[src/rtl/bin_to_bcd_seq.sv]
// Sequential binary-to-BCD converter (double dabble), one bit per clock.
// Ports: clk, rst, start, bin -> busy, done, bcd, ovf (handshake + held result).
module bin_to_bcd_seq #(
  parameter int BIN_W  = 8,
  parameter int DIGITS = 3
) (
  input  logic                  clk,
  input  logic                  rst,
  input  logic                  start,
  input  logic [BIN_W-1:0]      bin,
  output logic                  busy,
  output logic                  done,
  output logic [4*DIGITS-1:0]   bcd,
  output logic                  ovf
);

  localparam int BW = 4 * DIGITS;
  localparam int CW = $clog2(BIN_W + 1);

  typedef enum logic [1:0] {
    S_IDLE,
    S_SHIFT,
    S_DONE
  } state_t;

  state_t          r_state;
  state_t          w_next;
  logic [BIN_W-1:0] r_shreg;
  logic [BW-1:0]   r_scratch;
  logic [BW-1:0]   w_adj;
  logic            r_ovf_acc;
  logic [CW-1:0]   r_cnt;
  logic            r_done;
  logic [BW-1:0]   r_bcd;
  logic            r_ovf;
  logic            w_last;

  // add-3 on every digit >= 5 before the shift
  for (genvar g = 0; g < DIGITS; g++) begin : g_adj
    assign w_adj[4*g +: 4] =
      (r_scratch[4*g +: 4] >= 4'd5) ?
      r_scratch[4*g +: 4] + 4'd3 :
      r_scratch[4*g +: 4];
  end

  assign w_last = (r_cnt == CW'(1));

  always_ff @(posedge clk) begin
    if (rst) r_state <= S_IDLE;
    else     r_state <= w_next;
  end

  always_comb begin
    w_next = r_state;
    unique case (r_state)
      S_IDLE:  if (start) w_next = S_SHIFT;
      S_SHIFT: if (w_last) w_next = S_DONE;
      S_DONE:  w_next = S_IDLE;
      default: w_next = S_IDLE;
    endcase
  end

  always_ff @(posedge clk) begin
    if (rst) begin
      r_shreg   <= '0;
      r_scratch <= '0;
      r_ovf_acc <= 1'b0;
      r_cnt     <= '0;
      r_done    <= 1'b0;
      r_bcd     <= '0;
      r_ovf     <= 1'b0;
    end else begin
      r_done <= 1'b0;
      unique case (r_state)
        S_IDLE: begin
          if (start) begin
            r_shreg   <= bin;
            r_scratch <= '0;
            r_ovf_acc <= 1'b0;
            r_cnt     <= CW'(BIN_W);
          end
        end
        S_SHIFT: begin
          r_scratch <= {w_adj[BW-2:0], r_shreg[BIN_W-1]};
          r_shreg   <= {r_shreg[BIN_W-2:0], 1'b0};
          // a bit leaving the top digit means value >= 10^DIGITS
          r_ovf_acc <= r_ovf_acc | w_adj[BW-1];
          r_cnt     <= r_cnt - CW'(1);
        end
        S_DONE: begin
          r_bcd  <= r_scratch;
          r_ovf  <= r_ovf_acc;
          r_done <= 1'b1;
        end
        default: ;
      endcase
    end
  end

  assign busy = (r_state == S_SHIFT);
  assign done = r_done;
  assign bcd  = r_bcd;
  assign ovf  = r_ovf;

endmodule

[config.mk]
export PLATFORM = asap7
export DESIGN_NAME = bin_to_bcd_seq
export DESIGN_NICKNAME = d
export VERILOG_FILES = /design/src/rtl/bin_to_bcd_seq.sv
export SDC_FILE = /design/constraint.sdc
export NUM_CORES = 1
export LEC_CHECK = 0
export ABC_AREA = 1
export BUFFER_PORTS_ARGS = -buffer_cell BUFx4_ASAP7_75t_R
export CAP_MARGIN = 40
export CORE_ASPECT_RATIO = 1.5
export CORE_MARGIN = 2
export CORE_UTILIZATION = 60
export CORNER = TC
export DETAILED_ROUTE_END_ITERATION = 8
export PLACE_DENSITY = 0.95
export SYNTH_ARGS = -nofsm -noshare
export SYNTH_HDL_FRONTEND = slang
export SYNTH_SLANG_ARGS = --single-unit
[constraint.sdc]
# times in ps, capacitances in fF
create_clock -name clk -period 580 [get_ports clk]
set_input_delay 58 -clock clk [delete_from_list [all_inputs] [get_ports clk]]
set_output_delay 58 -clock clk [all_outputs]
set_load 10 [all_outputs]
==> results of run 1 <==
-- sequential cells by signal, indices dropped and copies added, names as in the netlist --
signal / cells
r_cnt: 4
done: 1
r_shreg: 8
r_state: 2
r_scratch: 12
bcd: 12
ovf: 1
r_ovf_acc: 1
-- cells by family after synthesis --
kind of cell | after synthesis
AOI/OAI and AO/OA | 89
xor gates and xnor gates | 2
buffers and inverters | 47
DFF | 41
and+or+nand+nor | 57
-- routing by layer --
metal | vias to the layer above | track usage, % | wire [um]
M7 | - | 0 | 0
M4 | 13 | 2.09 | 38
M3 | 82 | 9.86 | 240
M2 | 997 | 9.99 | 186
M5 | 0 | 1.55 | 12
M1 | 812 | - | -
M6 | 0 | 0 | 0
-- worst paths after layout --
path                                 from  slack [ps]                    end
hold / removal                        rst          30  r_cnt[3]$_SDFFE_PP0P_
setup / recovery  r_state[1]$_SDFFE_PP0P_         288                   busy
setup reg to reg  r_state[0]$_SDFFE_PP0P_         290    bcd[9]$_SDFFE_PP0P_
hold reg to reg       bcd[5]$_SDFFE_PP0P_          51    bcd[5]$_SDFFE_PP0P_
-- cells in the final DEF (no fill, tap or decap) --
cell and instances:
OA21x2 35, OAI21x1 14, AOI21x1 25, INVx1 34, BUFx4f 1, AO22x1 1
AOI211x1 1, OR3x1 3, AND4x1 1, BUFx24 1, NOR2x2 1, BUFx6f 1
NAND2x2 1, AND2x2 5, OR2x2 1, NOR3x1 2, INVx2 1, NAND2x1 22
NOR2x1 14, INVx4 2, AO22x2 1, BUFx4 25, DFFHQNx1 41, BUFx2 5
XOR2x2 2, NAND3x1 2, AOI22x1 1, AND3x1 5, AO21x1 11
-- worst register-to-register path: cells and delay by family, from the launching register on --
| family | cells | stage delay (ps) |
|---|---|---|
| flops | 1 | 76 |
| compound gates | 1 | 38 |
| simple gates | 1 | 53 |
| buf+inv | 2 | 109 |
-- layout make-up --
cell class	instances	area (um^2)
repair buffers	26	2.70
well taps	62	1.81
fillers	251	13.4
multi-input cells	148	15.4
clock buffers	7	0.919
inverters	37	1.72
flip-flops and latches	41	12.0
-- where the power goes --
group	switching [uW]	internal, uW
Sequential	2.52	87.0
Clock	27.3	29.0
Combinational	15.4	10.7
Total	45.2	127
-- per-stage QoR --
step / worst slack (ps) / utilization, % / instance area [um^2] / cells / total power [uW]
6_report: 288 / 72.0 / 34.5 / 321 / 172
3_3_place_gp: 297 / 69.8 / 33.4 / 313 / 119
3_5_place_dp: 288 / 70.1 / 33.6 / 314 / 119
4_1_cts: 287 / 72.0 / 34.5 / 321 / 172
5_1_grt: 273 / 72.0 / 34.5 / 321 / 176
2_1_floorplan: 345 / - / 30.1 / 236 / 116
==> results.ini, run 1 <==
[logic_synthesis]
syn_area_per_cell_um2=0.127
synth_comb_area_leader=compound AO/OA/AOI/OAI gates
synth_top_area_share_pct=39.8
yosys_most_used_dff=DFFHQNx1
synthAdderAreaFrac_pct=0
syn-instance-count=236
synthSimpleGateAreaFrac_pct=18.0
synth-seq-cells=41
synth_compound_area_share_pct=32.2
ys_types=28
synth_top_cell_by_area=DFFHQNx1
ys_seq_area_share_pct=39.8
ys_top_cells_by_area=DFFHQNx1, OA21x2, AOI21x1, NAND2x1, OAI21x1
syn_nets=247
post_synth_xor_area_fraction_pct=1.07
yosys_warnings=1
synth_most_common_cell=DFFHQNx1
syn-cell-area_um2=30.1
synth-async-reset-ratio_pct=0
synthTopCellsByCount=DFFHQNx1, OA21x2, INVx1, AOI21x1, NAND2x1

[cts]
numClockSinks=41
insertion_delay_ps=55
numCtsBuffers=5
cts_root_buf=BUFx2
cts_tree=done
hold_buffers=0
cts_buffer_depth=2
path_clk_slew_ps=39
htreeDepth=2
post-cts-setup-buffer-count=0
cts_resized=0

[global_route]
grt_pass1_wl_um=808
grt_max_degree=21
grt_pass1_vias=1783
grt_use_total_pct=4.84
overflow=0

[worst_setup_path]
ff2ff_path_depth=4
arrival_ps=234
crit_path_start_kind=flop
crit_family=flip-flops
required_ps=522
critPathSlowestCell=DFFHQNx1
critPathMaxFanout=6
crit_cells=3
cp_cell_sequence=INVx4 -> NOR2x2 -> BUFx4
critPathMaxStageDelay_ps=81
worstSetupEndpointType=output port
cp.buffers_inverters=2
critical_path_class=reg2out

[die]
core-area_um2=47.9
die_h_um=12.7
rows=31
initial_core_util_pct=62.8
io_pins=26
die_w_um=9.78
die-area_um2=124

[timing]
slew_headroom_pct=55.0
max_freq_mhz=3420
fin_skew_ps=6.42
setup_viol=0
rsz0062_at_grt=false
fin_crit_sh_pct=50.4
hold_viol=0
tns_ps=0
slew_violations=0
layout_min_cycle_time_ps=292
hold_slack_ps=30.4
worst_pin_slew_ps=144

[detailed_routing]
viasPerCell=5.93
wl_per_cell_um=1.49
routed_wl_um=478
first_pass_iters=2
drc=0
vias=1904
antenna_left=0
drt_iter0_drc=25

[finish]
n_antenna_cell=0
drive_gt1_share_pct=31.7
nets=270
area_delta_synth_final_pct=14.8

[placement]
io_buffers=25
globalplace.congestion=0.516
hpwl_um=365

[power_and_ir_drop]
power_density_mw_per_mm2=4980
p_leak_uw=0.0322
ir_drop_uv=3340

[worst_hold_path]
holdPathStages=2
worstHoldPathType=in2reg

[outcome]
status=finished, final reports clean

[flow_run]
maxCapViolations=0

(Power assumes the default switching activity.)
==> inputs of run 2 (changes only) <==
ABC_AREA = 0   (was 1)
CORE_UTILIZATION = 58   (was 60)
PLACE_DENSITY = 0.93   (was 0.95)
clock period = 290 ps   (was 580 ps; I/O delays follow)
==> run 2 against run 1 <==
- first-iteration DRC count rose to 3.4 times the previous value
- cell count fell by 7.8%
- register-to-register slack got worse by 230 ps
- core utilization fell by 2.9 points
- critical endpoint unchanged
- largest cell class unchanged
- largest power group unchanged
- highest routed layer unchanged
==> results.ini, run 2 <==
[outcome]
status=finished, final reports clean  ; unchanged

[placement]
hpwl_um=360  ; was 365 um
place_inst=287  ; was 314
io_buffers=25  ; unchanged
globalplace.congestion=0.497  ; was 0.516

[timing]
rsz0062_at_grt=false  ; unchanged
fin_crit_sh_pct=93.4
tns_ps=0  ; unchanged
max_freq_mhz=3690
fin_skew_ps=5.76  ; was 6.42 ps
slew_headroom_pct=74.7  ; was 55.0%
slew_violations=0  ; unchanged
hold_viol=0  ; unchanged
layout_min_cycle_time_ps=271
setup_viol=0  ; unchanged
worst_pin_slew_ps=80.9  ; was 144 ps

[die]
io_pins=26  ; unchanged
die_w_um=9.71  ; was 9.78 um
rows=31  ; unchanged
die-area_um2=122  ; was 124 um^2
initial_core_util_pct=60.4  ; was 62.8%
core-area_um2=47.0  ; was 47.9 um^2
die_h_um=12.6  ; was 12.7 um

[logic_synthesis]
synthTopCellsByCount=DFFHQNx1, INVx1, OA211x2, NAND2x1  ; was DFFHQNx1, OA21x2, INVx1, AOI21x1, NAND2x1
syn-cell-area_um2=28.4  ; was 30.1 um^2
ys_types=28  ; unchanged
syn-instance-count=210  ; was 236
ys_seq_area_share_pct=42.1  ; was 39.8%
ys_top_cells_by_area=DFFHQNx1, OA211x2, NAND2x1, AO32x1, INVx1  ; was DFFHQNx1, OA21x2, AOI21x1, NAND2x1, OAI21x1
synth_most_common_cell=DFFHQNx1  ; unchanged
yosys_most_used_dff=DFFHQNx1  ; unchanged
synth-seq-cells=41  ; unchanged
yosys_warnings=1  ; unchanged
synth_top_area_share_pct=42.1  ; was 39.8%
synth_top_cell_by_area=DFFHQNx1  ; unchanged
syn_nets=221  ; was 247
synth-async-reset-ratio_pct=0  ; unchanged
syn_area_per_cell_um2=0.135  ; was 0.127 um^2

[detailed_routing]
wl_per_cell_um=1.57  ; was 1.49 um
first_pass_iters=2  ; unchanged
vias=1907  ; was 1904
routed_wl_um=465  ; was 478 um
drt_iter0_drc=84  ; was 25
antenna_left=0  ; unchanged
viasPerCell=6.44  ; was 5.93
drc=0  ; unchanged

[power_and_ir_drop]
p_seq_share_pct=57.7  ; was 52.1%
p_sw_uw=88.3  ; was 45.2 uW
p_clk_share_pct=26.1  ; was 32.7%
sw_frac_of_total_pct=28.0  ; was 26.3%
ir_drop_uv=4600  ; was 3340 uV
p_int_uw=227  ; was 127 uW
power.total_uw=315  ; was 172 uW
combPwrFrac_pct=16.2  ; was 15.2%
power_density_mw_per_mm2=9690  ; was 4980 mW/mm^2
p_leak_uw=0.0295  ; was 0.0322 uW

[finish]
n_antenna_cell=0  ; unchanged
stdcell_count=296  ; was 321
layout_common_cells=DFFHQNx1, INVx1, BUFx4  ; was DFFHQNx1, OA21x2, INVx1
nets=244  ; was 270
area_delta_synth_final_pct=14.5  ; was 14.8%
drive_gt1_share_pct=35.0  ; was 31.7%
final_common_cell=DFFHQNx1  ; unchanged

[cts]
htreeDepth=2  ; unchanged
cts_root_buf=BUFx2  ; unchanged
path_clk_slew_ps=37  ; was 39 ps
numCtsBuffers=5  ; unchanged
numClockSinks=41  ; unchanged
insertion_delay_ps=55  ; about the same
cts_tree=done  ; unchanged
cts_buffer_depth=2  ; unchanged

[global_route]
grt_pass1_vias=1766  ; was 1783
grt_use_total_pct=4.63  ; was 4.84%
grt_max_degree=28  ; was 21
overflow=0  ; unchanged
grt_pass1_wl_um=776  ; was 808 um

[worst_setup_path]
crit_path_start_kind=flop  ; unchanged
reg2reg_setup_slack_ps=57  ; was 290 ps
ff2ff_path_depth=4  ; unchanged
r2r_start=r_state[1]$_SDFFE_PP0P_  ; was r_state[0]$_SDFFE_PP0P_
required_ps=261  ; was 522 ps
worstSetupEndpointType=output port  ; unchanged
arrival_ps=242  ; was 234 ps
r2r-end=r_scratch[4]$_SDFFE_PP0P_  ; was bcd[9]$_SDFFE_PP0P_
critical_path_class=reg2out  ; unchanged
critPathMaxFanout=13  ; was 6

[worst_hold_path]
holdPathStages=3  ; was 2
min_to=r_shreg[7]$_SDFFE_PP0P_  ; was r_cnt[3]$_SDFFE_PP0P_
worstHoldPathType=in2reg  ; unchanged
worstHoldStart=bin[7]  ; was rst

[flow_run]
maxCapViolations=0  ; unchanged

## run 2: layout make-up
type	instances	area, um^2
fill	247	14.5
sequential	41	12.0
inverter	34	1.55
tap	62	1.81
multi-input combinational	120	13.5
clock inverter	1	0.0729
clock buffer	7	0.554
timing repair buffer	31	3.06
## run 2: routing by layer
| layer | track usage, % | wire, um | up-vias |
|---|---|---|---|
| M7 | 0 | 0 | - |
| M6 | 0 | 0 | 0 |
| M5 | 1.83 | 15 | 0 |
| M4 | 1.83 | 40 | 17 |
| M3 | 9.52 | 238 | 97 |
| M2 | 9.23 | 170 | 1007 |
| M1 | - | - | 786 |
## run 2: how the worst max path moves through the flow
stage	slack, ps	endpoint	from	depth (start not counted)
after floorplan	65	r_cnt[1]$_SDFFE_PP0P_	r_state[1]$_SDFFE_PP0P_	4
after global placement	64	r_shreg[0]$_SDFFE_PP0P_	r_state[0]$_SDFFE_PP0P_	5
after detailed placement	62	r_shreg[0]$_SDFFE_PP0P_	r_state[0]$_SDFFE_PP0P_	5
after CTS	17	busy	r_state[0]$_SDFFE_PP0P_	4
after global routing	7	busy	r_state[0]$_SDFFE_PP0P_	4
final	19	busy	r_state[0]$_SDFFE_PP0P_	4
## run 2: critical path, cell delays in order, from the launching register on
cell	delay, ps
DFFHQNx1	67
INVx3	24
NAND2x2	31
INVx1	22
BUFx4	41
## run 2: what timing repair did
item / 4_1_cts / 5_1_grt
resized for setup: 1 / 0
hold buffers: 1 / 0
setup buffers: 0 / 0
setup endpoints to repair: 1 / 0
endpoints found under the hold margin: 6 / 0
## run 2: metrics by stage
stage | setup slack (ps) | utilization (%) | hold WS, ps | instance area, um^2
6_report | 19.1 | 69.1 | 4.61 | 32.5
5_1_grt | 6.76 | 69.1 | 1.38 | 32.5
4_1_cts | 16.7 | 69.1 | 3.87 | 32.5
3_5_place_dp | 62.2 | 67.5 | 55.9 | 31.7
3_3_place_gp | 63.5 | 67.5 | 55.7 | 31.7
2_1_floorplan | 64.8 | - | 43.2 | 28.4
## run 2: power groups by stage
stage	Combinational [uW]	Clock, uW	Sequential (uW)
6_report	51.1	82.0	182
5_1_grt	53.3	87.8	182
4_1_cts	51.1	82.9	182
3_5_place_dp	50.5	0	189
3_3_place_gp	50.0	0	189
2_1_floorplan	45.4	0	187
## run 2: kinds of logic after synthesis
group	count (synthesis)	share of synthesized area, %
AOI/OAI and AO/OA	74	31.3
buffers and inverters	49	10.5
and+or+nand+nor	43	14.4
DFF	41	42.1
xor gates and xnor gates	3	1.69
==> inputs of run 3 (changes only) <==
CELL_PAD_IN_SITES_DETAIL_PLACEMENT = 0   (was default)
CELL_PAD_IN_SITES_GLOBAL_PLACEMENT = 1   (was default)
CORE_UTILIZATION = 46   (was 58)
MAX_ROUTING_LAYER = M5   (was default)
PLACE_DENSITY = 0.92   (was 0.93)
==> run 3 against run 2 <==
- sequential power about the same
- sequential share of layout area decreased by 0.44 points
- die area increased by 16%
- sequential cell count unchanged
- clock skew decreased by 0.23 ps
- combinational power about the same
- critical path depth unchanged
==> results.ini, run 3 (synthesized netlist as in run 2, its figures left out) <==
[outcome]
status=finished, final reports clean  ; unchanged

[cts]
post-cts-setup-buffer-count=0  ; unchanged
numCtsBuffers=5  ; unchanged
path_clk_slew_ps=38  ; was 37 ps
insertion_delay_ps=54  ; was 55 ps
cts_root_buf=BUFx2  ; unchanged
cts_buffer_depth=2  ; unchanged
numClockSinks=41  ; unchanged
hold_buffers=1  ; unchanged
cts_resized=0  ; was 1
cts_tree=done  ; unchanged
htreeDepth=2  ; unchanged

[power_and_ir_drop]
power_density_mw_per_mm2=10200  ; was 9690 mW/mm^2
p_leak_uw=0.0299  ; was 0.0295 uW
ir_drop_uv=2250  ; was 4600 uV

[finish]
final_common_cell=DFFHQNx1  ; unchanged
multi_input_area_um2=13.4  ; was 13.5 um^2
register_area_um2=12.0  ; unchanged
fill_cells=310  ; was 247
final_util_pct=55.1  ; was 69.1%
area_delta_synth_final_pct=15.9  ; was 14.5%
layout_common_cells=DFFHQNx1, INVx1, BUFx4  ; unchanged
n_antenna_cell=0  ; unchanged
nets=244  ; unchanged
drive_gt1_share_pct=34.6  ; was 35.0%

[die]
die_h_um=13.6  ; was 12.6 um
io_pins=26  ; unchanged
die_w_um=10.4  ; was 9.71 um
core-area_um2=59.7  ; was 47.0 um^2
rows=35  ; was 31
initial_core_util_pct=47.5  ; was 60.4%
die-area_um2=142  ; was 122 um^2

[detailed_routing]
routed_wl_um=496  ; was 465 um
first_pass_iters=4  ; was 2
drt_iter0_drc=21  ; was 84
wl_per_cell_um=1.63  ; was 1.57 um
dr.max_layer_used=M5  ; unchanged
vias=1912  ; was 1907
viasPerCell=6.29  ; was 6.44
drt-m2-wl_um=199  ; was 170 um
wl_m3_um=246  ; was 238 um
antenna_left=0  ; unchanged
wl_m4_um=30  ; was 40 um
drc=0  ; unchanged

[worst_setup_path]
crit_path_start_kind=flop  ; unchanged
r2r_start=r_state[0]$_SDFFE_PP0P_  ; was r_state[1]$_SDFFE_PP0P_
arrival_ps=227  ; was 242 ps
critPathMaxFanout=13  ; unchanged
crit_end=busy  ; unchanged
ff2ff_path_depth=4  ; unchanged
critical_path_class=reg2out  ; unchanged
required_ps=261  ; about the same
r2r-end=r_scratch[7]$_SDFFE_PP0P_  ; was r_scratch[4]$_SDFFE_PP0P_
critPathLaunch=r_state[0]$_SDFFE_PP0P_  ; unchanged
reg2reg_setup_slack_ps=58  ; was 57 ps
worstSetupEndpointType=output port  ; unchanged

[placement]
globalplace.congestion=0.513  ; was 0.497
io_buffers=25  ; unchanged
hpwl_um=367  ; was 360 um

[timing]
rsz0062_at_grt=false  ; unchanged
layout_min_cycle_time_ps=256  ; was 271 ps
tns_ps=0  ; unchanged
slew_headroom_pct=74.3  ; was 74.7%
fin_crit_sh_pct=88.4  ; was 93.4%
hold_viol=0  ; unchanged
slew_violations=0  ; unchanged
max_freq_mhz=3900  ; was 3690 MHz
setup_viol=0  ; unchanged
worst_pin_slew_ps=82.4  ; was 80.9 ps
fin_skew_ps=5.53  ; was 5.76 ps

[global_route]
grt_pass1_vias=1761  ; was 1766
overflow=0  ; unchanged
grt_max_degree=28  ; unchanged
grt_pass1_wl_um=818  ; was 776 um
grt_use_total_pct=5.69  ; was 4.63%

[flow_run]
maxCapViolations=0  ; unchanged

[worst_hold_path]
worstHoldPathType=in2reg  ; unchanged

## run 3: cell count changes in the layout (fill, tap and decap cells not counted), sizes merged
cell | previous run | this run
BUF | 38 | 39
INV | 35 | 34
## run 3: worst min-delay path by stage
stage,from,endpoint,slack [ps],cells past startpoint
2_1_floorplan,bin[1],r_shreg[1]$_SDFFE_PP0P_,43,2
3_3_place_gp,r_shreg[7]$_SDFFE_PP0P_,r_scratch[0]$_SDFFE_PP0P_,56,1
3_5_place_dp,r_shreg[7]$_SDFFE_PP0P_,r_scratch[0]$_SDFFE_PP0P_,56,1
4_1_cts,bin[3],r_shreg[3]$_SDFFE_PP0P_,4,3
5_1_grt,bin[3],r_shreg[3]$_SDFFE_PP0P_,2,3
6_report,bin[2],r_shreg[2]$_SDFFE_PP0P_,4,3
## run 3: cell type report
type | instances | share of cell area (%)
flip-flops and latches | 41 | 36.3
multi-input cells | 120 | 40.9
repair buffers | 31 | 9.31
well taps | 70 | 6.21
clock buffers | 8 | 2.57
inverters | 34 | 4.70
## run 3: power breakdown
group | leakage, uW | switching [uW] | internal (uW)
clock | 0.00102 | 53.1 | 49.7
sequential | 0.00907 | 6.57 | 175
combinational | 0.0198 | 28.3 | 22.8
## run 3: per-stage QoR
| stage | area (um^2) | instances | hold slack [ps] | setup WS (ps) | power [uW] |
|---|---|---|---|---|---|
| 6_report | 32.9 | 304 | 4.40 | 33.7 | 336 |
| 5_1_grt | 32.9 | 304 | 2.07 | 18.4 | 345 |
| 3_5_place_dp | 32.0 | 295 | 55.7 | 65.1 | 240 |
| 4_1_cts | 32.9 | 304 | 4.02 | 32.1 | 337 |
| 3_3_place_gp | 32.0 | 295 | 55.7 | 69.7 | 240 |
| 2_1_floorplan | 28.4 | 210 | 43.2 | 64.8 | 233 |
## run 3: worst max-delay path: stages, from the launching register on
cell,delay (ps)
DFFHQNx1,67
INVx3,23
NAND2x1,23
INVx1,18
BUFx4,40
## run 3: metal layers
layer / vias up / global-route usage (%)
M1: 786 / -
M2: 1036 / 9.08
M3: 70 / 8.81
M4: 20 / 1.66
M5: 0 / 1.67
M6: 0 / -
M7: - / -
